<file path="src/rtl/hack_pkg.sv">
// rtl/hack_pkg.sv - shared state encoding and word width for the Hack boot loader
package hack_pkg;

  localparam int WORD_W = 16;

  typedef enum logic [2:0] {
    HDR_HI  = 3'd0,
    HDR_LO  = 3'd1,
    DATA_HI = 3'd2,
    DATA_LO = 3'd3,
    RUN     = 3'd4,
    ERROR   = 3'd5,
    CHK_HI  = 3'd6,
    CHK_LO  = 3'd7
  } state_t;

endpackage

</file>
<file path="src/rtl/hack_boot_loader_if.sv">
// rtl/hack_boot_loader_if.sv - host byte stream, ROM write port and CPU control bundle
interface hack_boot_loader_if #(parameter int ADDR_W = 15);

  logic                       rx_valid;
  logic [7:0]                 rx_data;
  logic                       rx_ready;
  logic                       reload;
  logic                       rom_we;
  logic [ADDR_W-1:0]          rom_addr;
  logic [hack_pkg::WORD_W-1:0] rom_wdata;
  logic                       cpu_reset;
  logic                       done;
  logic                       error;

  modport master (
    output rx_valid, rx_data, reload,
    input  rx_ready, rom_we, rom_addr, rom_wdata, cpu_reset, done, error
  );

  modport slave (
    input  rx_valid, rx_data, reload,
    output rx_ready, rom_we, rom_addr, rom_wdata, cpu_reset, done, error
  );

endinterface

</file>
<file path="src/rtl/hack_word_asm.sv">
// rtl/hack_word_asm.sv - pairs accepted bytes into big-endian words, pulsing on each lo byte
module hack_word_asm
  import hack_pkg::*;
(
  input  logic              clk,
  input  logic              reset,
  input  logic              byte_valid,
  input  logic [7:0]        byte_data,
  output logic              word_valid,
  output logic [WORD_W-1:0] word
);

  logic       lo_phase;
  logic [7:0] hi_q;

  always_ff @(posedge clk) begin
    if (reset) begin
      lo_phase <= 1'b0;
      hi_q     <= 8'h00;
    end else if (byte_valid) begin
      lo_phase <= ~lo_phase;
      if (!lo_phase) hi_q <= byte_data;
    end
  end

  // The word is presented combinationally alongside the lo byte so the FSM can act on it at once.
  assign word_valid = byte_valid & lo_phase;
  assign word       = {hi_q, byte_data};

endmodule

</file>
<file path="src/rtl/hack_boot_loader.sv">
// rtl/hack_boot_loader.sv - fills Hack instruction ROM from a byte stream, then releases the CPU; HACK_BOOT_CHECKSUM_EN adds a trailing checksum field
module hack_boot_loader
  import hack_pkg::*;
#(
  parameter int ADDR_W = 15
) (
  input  logic             clk,
  input  logic             reset,
  hack_boot_loader_if.slave bus
);

  localparam int CW = ADDR_W + 1;
`ifdef HACK_BOOT_CHECKSUM_EN
  localparam state_t AFTER_DATA = CHK_HI;
`else
  localparam state_t AFTER_DATA = RUN;
`endif

  state_t            state_q, state_d;
  logic [WORD_W-1:0] n_q;
  logic [CW-1:0]     cnt_q;
  logic              rom_we_q;
  logic [ADDR_W-1:0] rom_addr_q;
  logic [WORD_W-1:0] rom_wdata_q;
  logic              cpu_reset_q;
  logic              loading, accept, word_valid;
  logic [WORD_W-1:0] word;
  logic              n_load, cnt_clr, wr;
`ifdef HACK_BOOT_CHECKSUM_EN
  logic [WORD_W-1:0] sum_q;
`endif

  assign loading = (state_q != RUN) && (state_q != ERROR);
  assign accept  = bus.rx_valid & bus.rx_ready;

  hack_word_asm u_asm (
    .clk        (clk),
    .reset      (reset),
    .byte_valid (accept),
    .byte_data  (bus.rx_data),
    .word_valid (word_valid),
    .word       (word)
  );

  always_comb begin
    state_d = state_q;
    n_load  = 1'b0;
    cnt_clr = 1'b0;
    wr      = 1'b0;
    case (state_q)
      HDR_HI:  if (accept) state_d = HDR_LO;
      HDR_LO: if (word_valid) begin
        n_load  = 1'b1;
        cnt_clr = 1'b1;
        if (32'(word) > (32'd1 << ADDR_W)) state_d = ERROR;
        else if (word == '0)               state_d = AFTER_DATA;
        else                               state_d = DATA_HI;
      end
      DATA_HI: if (accept) state_d = DATA_LO;
      DATA_LO: if (word_valid) begin
        wr      = 1'b1;
        state_d = ((32'(cnt_q) + 32'd1) == 32'(n_q)) ? AFTER_DATA : DATA_HI;
      end
`ifdef HACK_BOOT_CHECKSUM_EN
      CHK_HI:  if (accept) state_d = CHK_LO;
      CHK_LO:  if (word_valid) state_d = (word == sum_q) ? RUN : ERROR;
`endif
      RUN, ERROR: if (bus.reload) begin
        state_d = HDR_HI;
        cnt_clr = 1'b1;
      end
      default: state_d = HDR_HI;
    endcase
  end

  always_ff @(posedge clk) begin
    if (reset) begin
      state_q     <= HDR_HI;
      n_q         <= '0;
      cnt_q       <= '0;
      rom_we_q    <= 1'b0;
      rom_addr_q  <= '0;
      rom_wdata_q <= '0;
      cpu_reset_q <= 1'b1;
    end else begin
      state_q  <= state_d;
      rom_we_q <= wr;
      // Released only once RUN has been held for a cycle, so the last ROM write lands first.
      cpu_reset_q <= !((state_q == RUN) && (state_d == RUN));
      if (n_load) n_q <= word;
      if (cnt_clr)  cnt_q <= '0;
      else if (wr)  cnt_q <= cnt_q + CW'(1);
      if (wr) begin
        rom_addr_q  <= cnt_q[ADDR_W-1:0];
        rom_wdata_q <= word;
      end
    end
  end

`ifdef HACK_BOOT_CHECKSUM_EN
  always_ff @(posedge clk) begin
    if (reset || cnt_clr) sum_q <= '0;
    else if (wr)          sum_q <= sum_q + word;
  end
`endif

  assign bus.rx_ready  = loading & ~reset;
  assign bus.rom_we    = rom_we_q;
  assign bus.rom_addr  = rom_addr_q;
  assign bus.rom_wdata = rom_wdata_q;
  assign bus.cpu_reset = cpu_reset_q;
  assign bus.done      = (state_q == RUN);
  assign bus.error     = (state_q == ERROR);

endmodule

</file>
<file path="src/flat_wrapper.sv">
// flat-port wrapper written by rule: the top's interface ports become plain ports
module hack_boot_loader_flat import hack_pkg::*;
#(
  parameter int ADDR_W = 15
)
  (clk, reset, bus_rx_valid, bus_rx_data, bus_reload, bus_rx_ready, bus_rom_we, bus_rom_addr, bus_rom_wdata, bus_cpu_reset, bus_done, bus_error);
  hack_boot_loader_if #(.ADDR_W(ADDR_W)) bus_i ();
  input  logic clk;
  input  logic reset;
  input wire logic [$bits(bus_i.rx_valid)-1:0] bus_rx_valid;
  input wire logic [$bits(bus_i.rx_data)-1:0] bus_rx_data;
  input wire logic [$bits(bus_i.reload)-1:0] bus_reload;
  output wire logic [$bits(bus_i.rx_ready)-1:0] bus_rx_ready;
  output wire logic [$bits(bus_i.rom_we)-1:0] bus_rom_we;
  output wire logic [$bits(bus_i.rom_addr)-1:0] bus_rom_addr;
  output wire logic [$bits(bus_i.rom_wdata)-1:0] bus_rom_wdata;
  output wire logic [$bits(bus_i.cpu_reset)-1:0] bus_cpu_reset;
  output wire logic [$bits(bus_i.done)-1:0] bus_done;
  output wire logic [$bits(bus_i.error)-1:0] bus_error;
  assign bus_i.rx_valid = bus_rx_valid;
  assign bus_i.rx_data = bus_rx_data;
  assign bus_i.reload = bus_reload;
  assign bus_rx_ready = bus_i.rx_ready;
  assign bus_rom_we = bus_i.rom_we;
  assign bus_rom_addr = bus_i.rom_addr;
  assign bus_rom_wdata = bus_i.rom_wdata;
  assign bus_cpu_reset = bus_i.cpu_reset;
  assign bus_done = bus_i.done;
  assign bus_error = bus_i.error;
  hack_boot_loader #(.ADDR_W(ADDR_W)) u_core (.clk(clk), .reset(reset), .bus(bus_i));
endmodule
</file>
<file path="config.mk">
export PLATFORM = ihp-sg13g2
export DESIGN_NAME = hack_boot_loader_flat
export DESIGN_NICKNAME = d
export VERILOG_FILES = /design/src/rtl/hack_pkg.sv /design/src/rtl/hack_boot_loader_if.sv /design/src/rtl/hack_word_asm.sv /design/src/rtl/hack_boot_loader.sv /design/src/flat_wrapper.sv
export SDC_FILE = /design/constraint.sdc
export NUM_CORES = 1
export LEC_CHECK = 0
export CORE_MARGIN = 25
export CORE_UTILIZATION = 55
export CTS_CLUSTER_SIZE = 4
export DETAILED_ROUTE_END_ITERATION = 8
export DONT_BUFFER_PORTS = 1
export PLACE_DENSITY = 0.74
export SYNTH_ARGS = -nofsm -noshare
export SYNTH_HDL_FRONTEND = slang
export SYNTH_SLANG_ARGS = --single-unit
</file>
<file path="constraint.sdc">
create_clock -name clk -period 2.2 [get_ports clk]
set_input_delay 0.66 -clock clk [delete_from_list [all_inputs] [get_ports clk]]
set_output_delay 0.66 -clock clk [all_outputs]
set_load 0.02 [all_outputs]
</file>
==> results of run 1 <==
-- per-layer routing --
metal	part of all wire (%)	routed length, microns	vias up	global-route usage, %
Metal5	0	0	-	0
Metal4	2.9	372	0	0.103
Metal3	44	5650	58	10.5
Metal2	53	6750	1369	17.4
Metal1	-	-	1636	-
-- state kept, by name (all words and copies together) (netlist names) --
| register | cells |
|---|---|
| u_core.bus.cpu_reset | 1 |
| u_core.bus.rom_addr | 15 |
| u_core.bus.rom_wdata | 16 |
| u_core.bus.rom_we | 1 |
| u_core.cnt_q | 16 |
| u_core.n_q | 16 |
| u_core.state_q | 3 |
| u_core.u_asm.hi_q | 8 |
| u_core.u_asm.lo_phase | 1 |
-- final cells by class --
type / instances / area share, %
Multi-Input combinational cell: 326 / 37.9
Timing Repair Buffer: 26 / 2.35
Clock buffer: 17 / 4.89
Inverter: 9 / 0.634
Clock inverter: 3 / 0.204
Sequential cell: 77 / 47.1
Tie cell: 77 / 6.97
-- synth_stat cells, types with 2 or more instances --
cell type and count:
nor4_1 4, nor3_1 11, nor2b_1 4, buf_4 3, or2_1 5, a221oi_1 3
a21oi_1 61, nand3_1 7, buf_8 2, nor3_2 2, xnor2_1 24, and4_1 4
nor2_1 30, o21ai_1 15, inv_1 8, buf_2 6, buf_1 13, nand3b_1 5
xor2_1 12, mux2_1 3, dfrbpq_1 77, and2_1 2, nand2_1 114, nand2b_1 8
nand4_1 8
-- power groups by stage --
stage	clock network (mW)	registers, mW	logic [mW]
detailed placement	0	1.93	0.0452
global route	0.989	1.91	0.0557
global placement	0	1.93	0.0438
CTS	0.930	1.91	0.0457
floorplan	0	1.93	0.0474
finish	0.907	1.91	0.0482
-- worst max-delay path by stage --
| stage | from | end | cells past startpoint |
|---|---|---|---|
| after floorplan | reset | u_core.cnt_q[13] | 10 |
| after global placement | reset | u_core.cnt_q[6] | 9 |
| after detailed placement | reset | u_core.bus.rom_wdata[9] | 8 |
| after CTS | u_core.state_q[1] | bus_done | 2 |
| after global routing | u_core.cnt_q[0] | u_core.state_q[2] | 7 |
| final | u_core.cnt_q[0] | u_core.state_q[2] | 7 |
-- logic make-up after synthesis --
| family | after synthesis | share of synthesized area, % |
|---|---|---|
| and+or+nand+nor | 206 | 23.9 |
| AOI/OAI and AO/OA | 81 | 10.7 |
| DFF | 77 | 53.1 |
| xor gates and xnor gates | 36 | 7.35 |
| buffers and inverters | 33 | 4.09 |
| muxes | 3 | 0.766 |
| other | 1 | 0.102 |
-- worst register-to-register path, stage delays in order (launching register included) --
cell	delay, ns
dfrbpq_1	0.28
nand4_1	0.42
buf_1	0.19
nor3_1	0.15
xnor2_1	0.10
nor3_2	0.13
nand4_1	0.16
o21ai_1	0.12
-- placed cells by master, fill, tap and decap left out --
cell and count:
a21oi_1 61, inv_1 11, a221oi_1 3, a21oi_2 1, nor4_2 1, buf_1 26, inv_2 1, dfrbpq_1 77
nand3b_1 5, tiehi 77, and2_1 2, nor2_2 1, or2_1 5, and4_1 4, xnor2_1 24, nand2b_1 8
buf_4 1, nand3_1 7, nor2_1 30, nor4_1 4, nand4_1 8, o21ai_1 15, nor3_2 2, mux2_1 3
nand2_1 114, a21o_1 1, nor3_1 11, nor2b_1 4, xor2_1 12, buf_8 16
==> results.toml, run 1 <==
[status]
status = "finished with violations"
violations = "fanout limit"

[worst_setup_path]
ff2ff_setup_slack_ns = 0.51
critical_path_required_ns = 2.40
end_kind = "register"
worstPathArrival_ns = 1.89
crit_path_max_incr_delay_ns = 0.41
crit_buf_inv = 1
r2r-start = "u_core.cnt_q[0]"
worst-path-max-fanout = 7
worstPathCellList = "nand4_1, buf_1, nor3_1, xnor2_1, nor3_2, nand4_1, o21ai_1"
slowest_stage = "nand4_1"
critPathKind = "register to register"
worst-r2r-cell-count = 7
cp_common_cell = "nand4_1"
path_delay_family = "simple AND/OR/NAND/NOR gates"
r2r_end = "u_core.state_q[2]"
startpoint_type = "register"

[global_routing]
grt_antenna_before_repair = 0
grt_pass1_vias = 3102
overflow = 0
grt_usage_pct = 6.82
grt_start_max_net_pins = 64
grt_first_pass_wirelength_microns = 20400

[die]
dieArea_sq_um = 26800
core-area_sq_um = 12400
die-width_microns = 164
die_h_microns = 164
io_pins = 48
num_rows = 29
initial_core_util_pct = 57.5
n_tap_cell = 0

[detailed_routing]
drc_errors = 0
ant_nets = 0
drtIter0Drc = 189
viasPerCell = 5.73
drtPass1Iterations = 4
wire_per_inst_microns = 23.9
num_vias = 3063
drt_wl_total_microns = 12800

[logic_synthesis]
synth_flop_cell = "dfrbpq_1"
syn-instance-count = 437
synthDistinctLibCells = 31
yosysWarnings = 1
syn-mean-instance-area_sq_um = 16.3
synthTopCellsByArea = "dfrbpq_1 53%, nand2_1 12%, a21oi_1 7.8%"
synth_seq_cells = 77
ys_seq_area_share_pct = 53.1
yosys.area.top_type = "dfrbpq_1"
syn_area_sq_um = 7110
synth_top_area_share_pct = 53.1

[pwr]
combPwrFrac_pct = 1.7
power_mw = 2.87
peakVddDrop_uv = 7220
netSwitchingFraction_pct = 13.9
seqPwrFrac_pct = 66.7
p_int_mw = 2.47
p_clk_share_pct = 31.6
powerDensity_nw_per_um2 = 358
leakage_nw = 300
power_switching_mw = 0.399

[finish]
final_nets = 546
fin_util_pct = 64.8
antenna_cells = 0
design_area_sq_um = 8010
seqCellArea_sq_um = 3770
multi_input_area_sq_um = 3040
drive_above_1_share_pct = 4.30
area_growth_pct = 12.8
fillCellCount = 639
final_cell_count_no_fill = 535

[timing]
setup_viol = 0
setup_ws_ns = 0.514
slew_headroom_pct = 82.3
worstMarginPinSlew_ns = 0.443
clock_skew_ns = 0.00419
finalSetupTns_ns = 0
hold_violations = 0
hold_slack_ns = 0.301
rsz0062_at_grt = "no"
fmaxAchievable_ghz = 0.593
drv_fanout = 1
final_max_slew_viol_count = 0
min_period_ns = 1.69
fin_crit_sh_pct = 76.6

[cts]
cts_tree = "built"
cts_resized = 0
cts_buffers = 17
cts_setup_buffers = 0
clock_path_buffers = 2
cts-root-buf = "buf_4"
clock_sinks = 77
clkTransAtPathRegs_ns = 0.03
cts.htree.levels = 4
insertion_delay_ns = 0.34
cts_hold_buf = 0

[worst_hold_path]
holdPathEnd = "u_core.n_q[1]"
hp-class = "register to register"
holdPathStages = 2
hp-start = "u_core.n_q[1]"

[placed_design]
dp_cells = 515
gp_congestion = 0.493
port_buffers = 0
placed_cell_area_sq_um = 7610
hpwl_microns = 9790
dp_slack_ns = 0.276

[run]
drv_cap = 0
No activity file was read; power rests on OpenSTA's default activity.
==> run 2: changes to the inputs <==
- clock period: 2.2 -> 1.7 ns (I/O delays scaled with it)
==> run 2 against run 1 <==
The run still ends with fanout limit unresolved; critical path type is now register to primary output; via count grew 1.6%; sequential cell count is the same; critical path depth shrank 5; first-iteration DRC count grew 21%.
==> results.toml, run 2 (synthesis gave the netlist of run 1 again) <==
[status]
status = "finished with violations"
violations = "fanout limit"

[die]
core-area_sq_um = 12400
num_rows = 29
n_tap_cell = 0
io_pins = 48
initial_core_util_pct = 57.5
dieArea_sq_um = 26800
die_h_microns = 164
die-width_microns = 164

[worst_hold_path]
holdPathStages = 1
hp-class = "primary input to register"
holdPathEnd = "u_core.bus.rom_wdata[7]"
hp-start = "reset"

[cts]
clock_path_buffers = 2
cts_hold_buf = 0
clock_sinks = 77
cts.htree.levels = 4
insertion_delay_ns = 0.34
cts_setup_buffers = 0
clkTransAtPathRegs_ns = 0.03
cts-root-buf = "buf_4"
cts_buffers = 17
cts_resized = 0
cts_tree = "built"

[detailed_routing]
drc_errors = 0
topRoutingLayerUsed = "Metal5"
viasPerCell = 5.69
drtPass1Iterations = 4
drtIter0Drc = 228
ant_nets = 0
drt-metal2-wl_microns = 7390
drt_wl_total_microns = 13200
wire_per_inst_microns = 24.1
num_vias = 3113
wl_metal3_microns = 5470
wl_metal4_microns = 296

[timing]
worstMarginPinSlew_ns = 0.340
setup_ws_ns = 0.158
hold_violations = 0
fin_crit_sh_pct = 90.7
clock_skew_ns = 0.00341
slew_headroom_pct = 86.5
setup_viol = 0
finalSetupTns_ns = 0
rsz0062_at_grt = "no"
min_period_ns = 1.54
final_max_slew_viol_count = 0
fmaxAchievable_ghz = 0.648
drv_fanout = 1

[finish]
fillCellCount = 626
multi_input_area_sq_um = 3040
design_area_sq_um = 8100
drive_above_1_share_pct = 4.57
layout_commonest_cell = "nand2_1"
seqCellArea_sq_um = 3770
final_nets = 558
area_growth_pct = 14.1
final_cell_mix = "114 x nand2_1, 77 x dfrbpq_1, 77 x tiehi"
antenna_cells = 0

[global_routing]
grt_pass1_vias = 3109
overflow = 0
grt_antenna_before_repair = 0
grt_start_max_net_pins = 64
grt_first_pass_wirelength_microns = 21100
grt_usage_pct = 7.05

[worst_setup_path]
crit_buf_inv = 0
end_kind = "primary output"
slowest_stage = "nor2_1"
worst-r2r-cell-count = 7
critical_path_required_ns = 1.19
worstPathArrival_ns = 1.03
r2r_end = "u_core.state_q[2]"
worst-path-max-fanout = 7
startpoint_type = "register"
path_delay_family = "simple AND/OR/NAND/NOR gates"
crit_path_max_incr_delay_ns = 0.25
ff2ff_setup_slack_ns = 0.25
r2r-start = "u_core.cnt_q[3]"
worstPathCellList = "nand2b_1, nor2_1"
critPathKind = "register to primary output"

[placed_design]
placed_cell_area_sq_um = 7700
hpwl_microns = 10500
port_buffers = 0
gp_congestion = 0.494
dp_slack_ns = 0.0475

[pwr]
powerDensity_nw_per_um2 = 458
leakage_nw = 298
power_mw = 3.71
peakVddDrop_uv = 7130

[run]
drv_cap = 0
-- run 2: cell count changes in the layout (fill, tap and decap cells not counted) --
cell	previous run	this run
buf_1	26	36
buf_2	0	2
-- run 2: worst max path at each step --
stage | from | end | slack [ns] | cells after the start
after floorplan | reset | u_core.cnt_q[13] | 0.12 | 10
after global placement | reset | u_core.bus.rom_wdata[12] | 0.09 | 8
after detailed placement | reset | u_core.bus.rom_wdata[15] | 0.05 | 8
after CTS | u_core.state_q[1] | bus_done | 0.14 | 2
after global routing | u_core.state_q[1] | bus_done | 0.05 | 2
final | u_core.state_q[1] | bus_done | 0.16 | 2
-- run 2: area by class of cell --
| type | count | area share (%) |
|---|---|---|
| timing repair buffer | 38 | 3.45 |
| multi-input combinational | 326 | 37.5 |
| sequential | 77 | 46.5 |
| tie | 77 | 6.90 |
| inverter | 9 | 0.627 |
| clock buffer | 17 | 4.84 |
| clock inverter | 3 | 0.201 |
-- run 2: power breakdown --
group          total (mW)  internal, mW  switching (mW)
registers            2.48          2.46          0.0112
logic              0.0633        0.0164          0.0468
clock network        1.17         0.714           0.460
-- run 2: worst reg2reg max path, delay by kind of cell (launching register included) --
family | cells | stage delay, ns
AOI/OAI and AO/OA | 3 | 0.35
DFF | 1 | 0.24
and+or+nand+nor | 3 | 0.56
buffers and inverters | 1 | 0.17
-- run 2: stage by stage --
stage / cells / util [%] / hold slack [ns]
5_1_grt: 547 / 65.5 / 0.216
3_3_place_gp: 527 / 62.2 / 0.293
6_report: 547 / 65.5 / 0.228
3_5_place_dp: 527 / 62.2 / 0.298
2_1_floorplan: 513 / - / 0.285
4_1_cts: 547 / 65.5 / 0.230
-- run 2: per-layer routing --
| metal | up-vias | GRT usage (%) |
|---|---|---|
| Metal1 | 1661 | - |
| Metal2 | 1387 | 18.9 |
| Metal5 | - | 0 |
| Metal3 | 63 | 10.2 |
| Metal4 | 2 | 0.0513 |
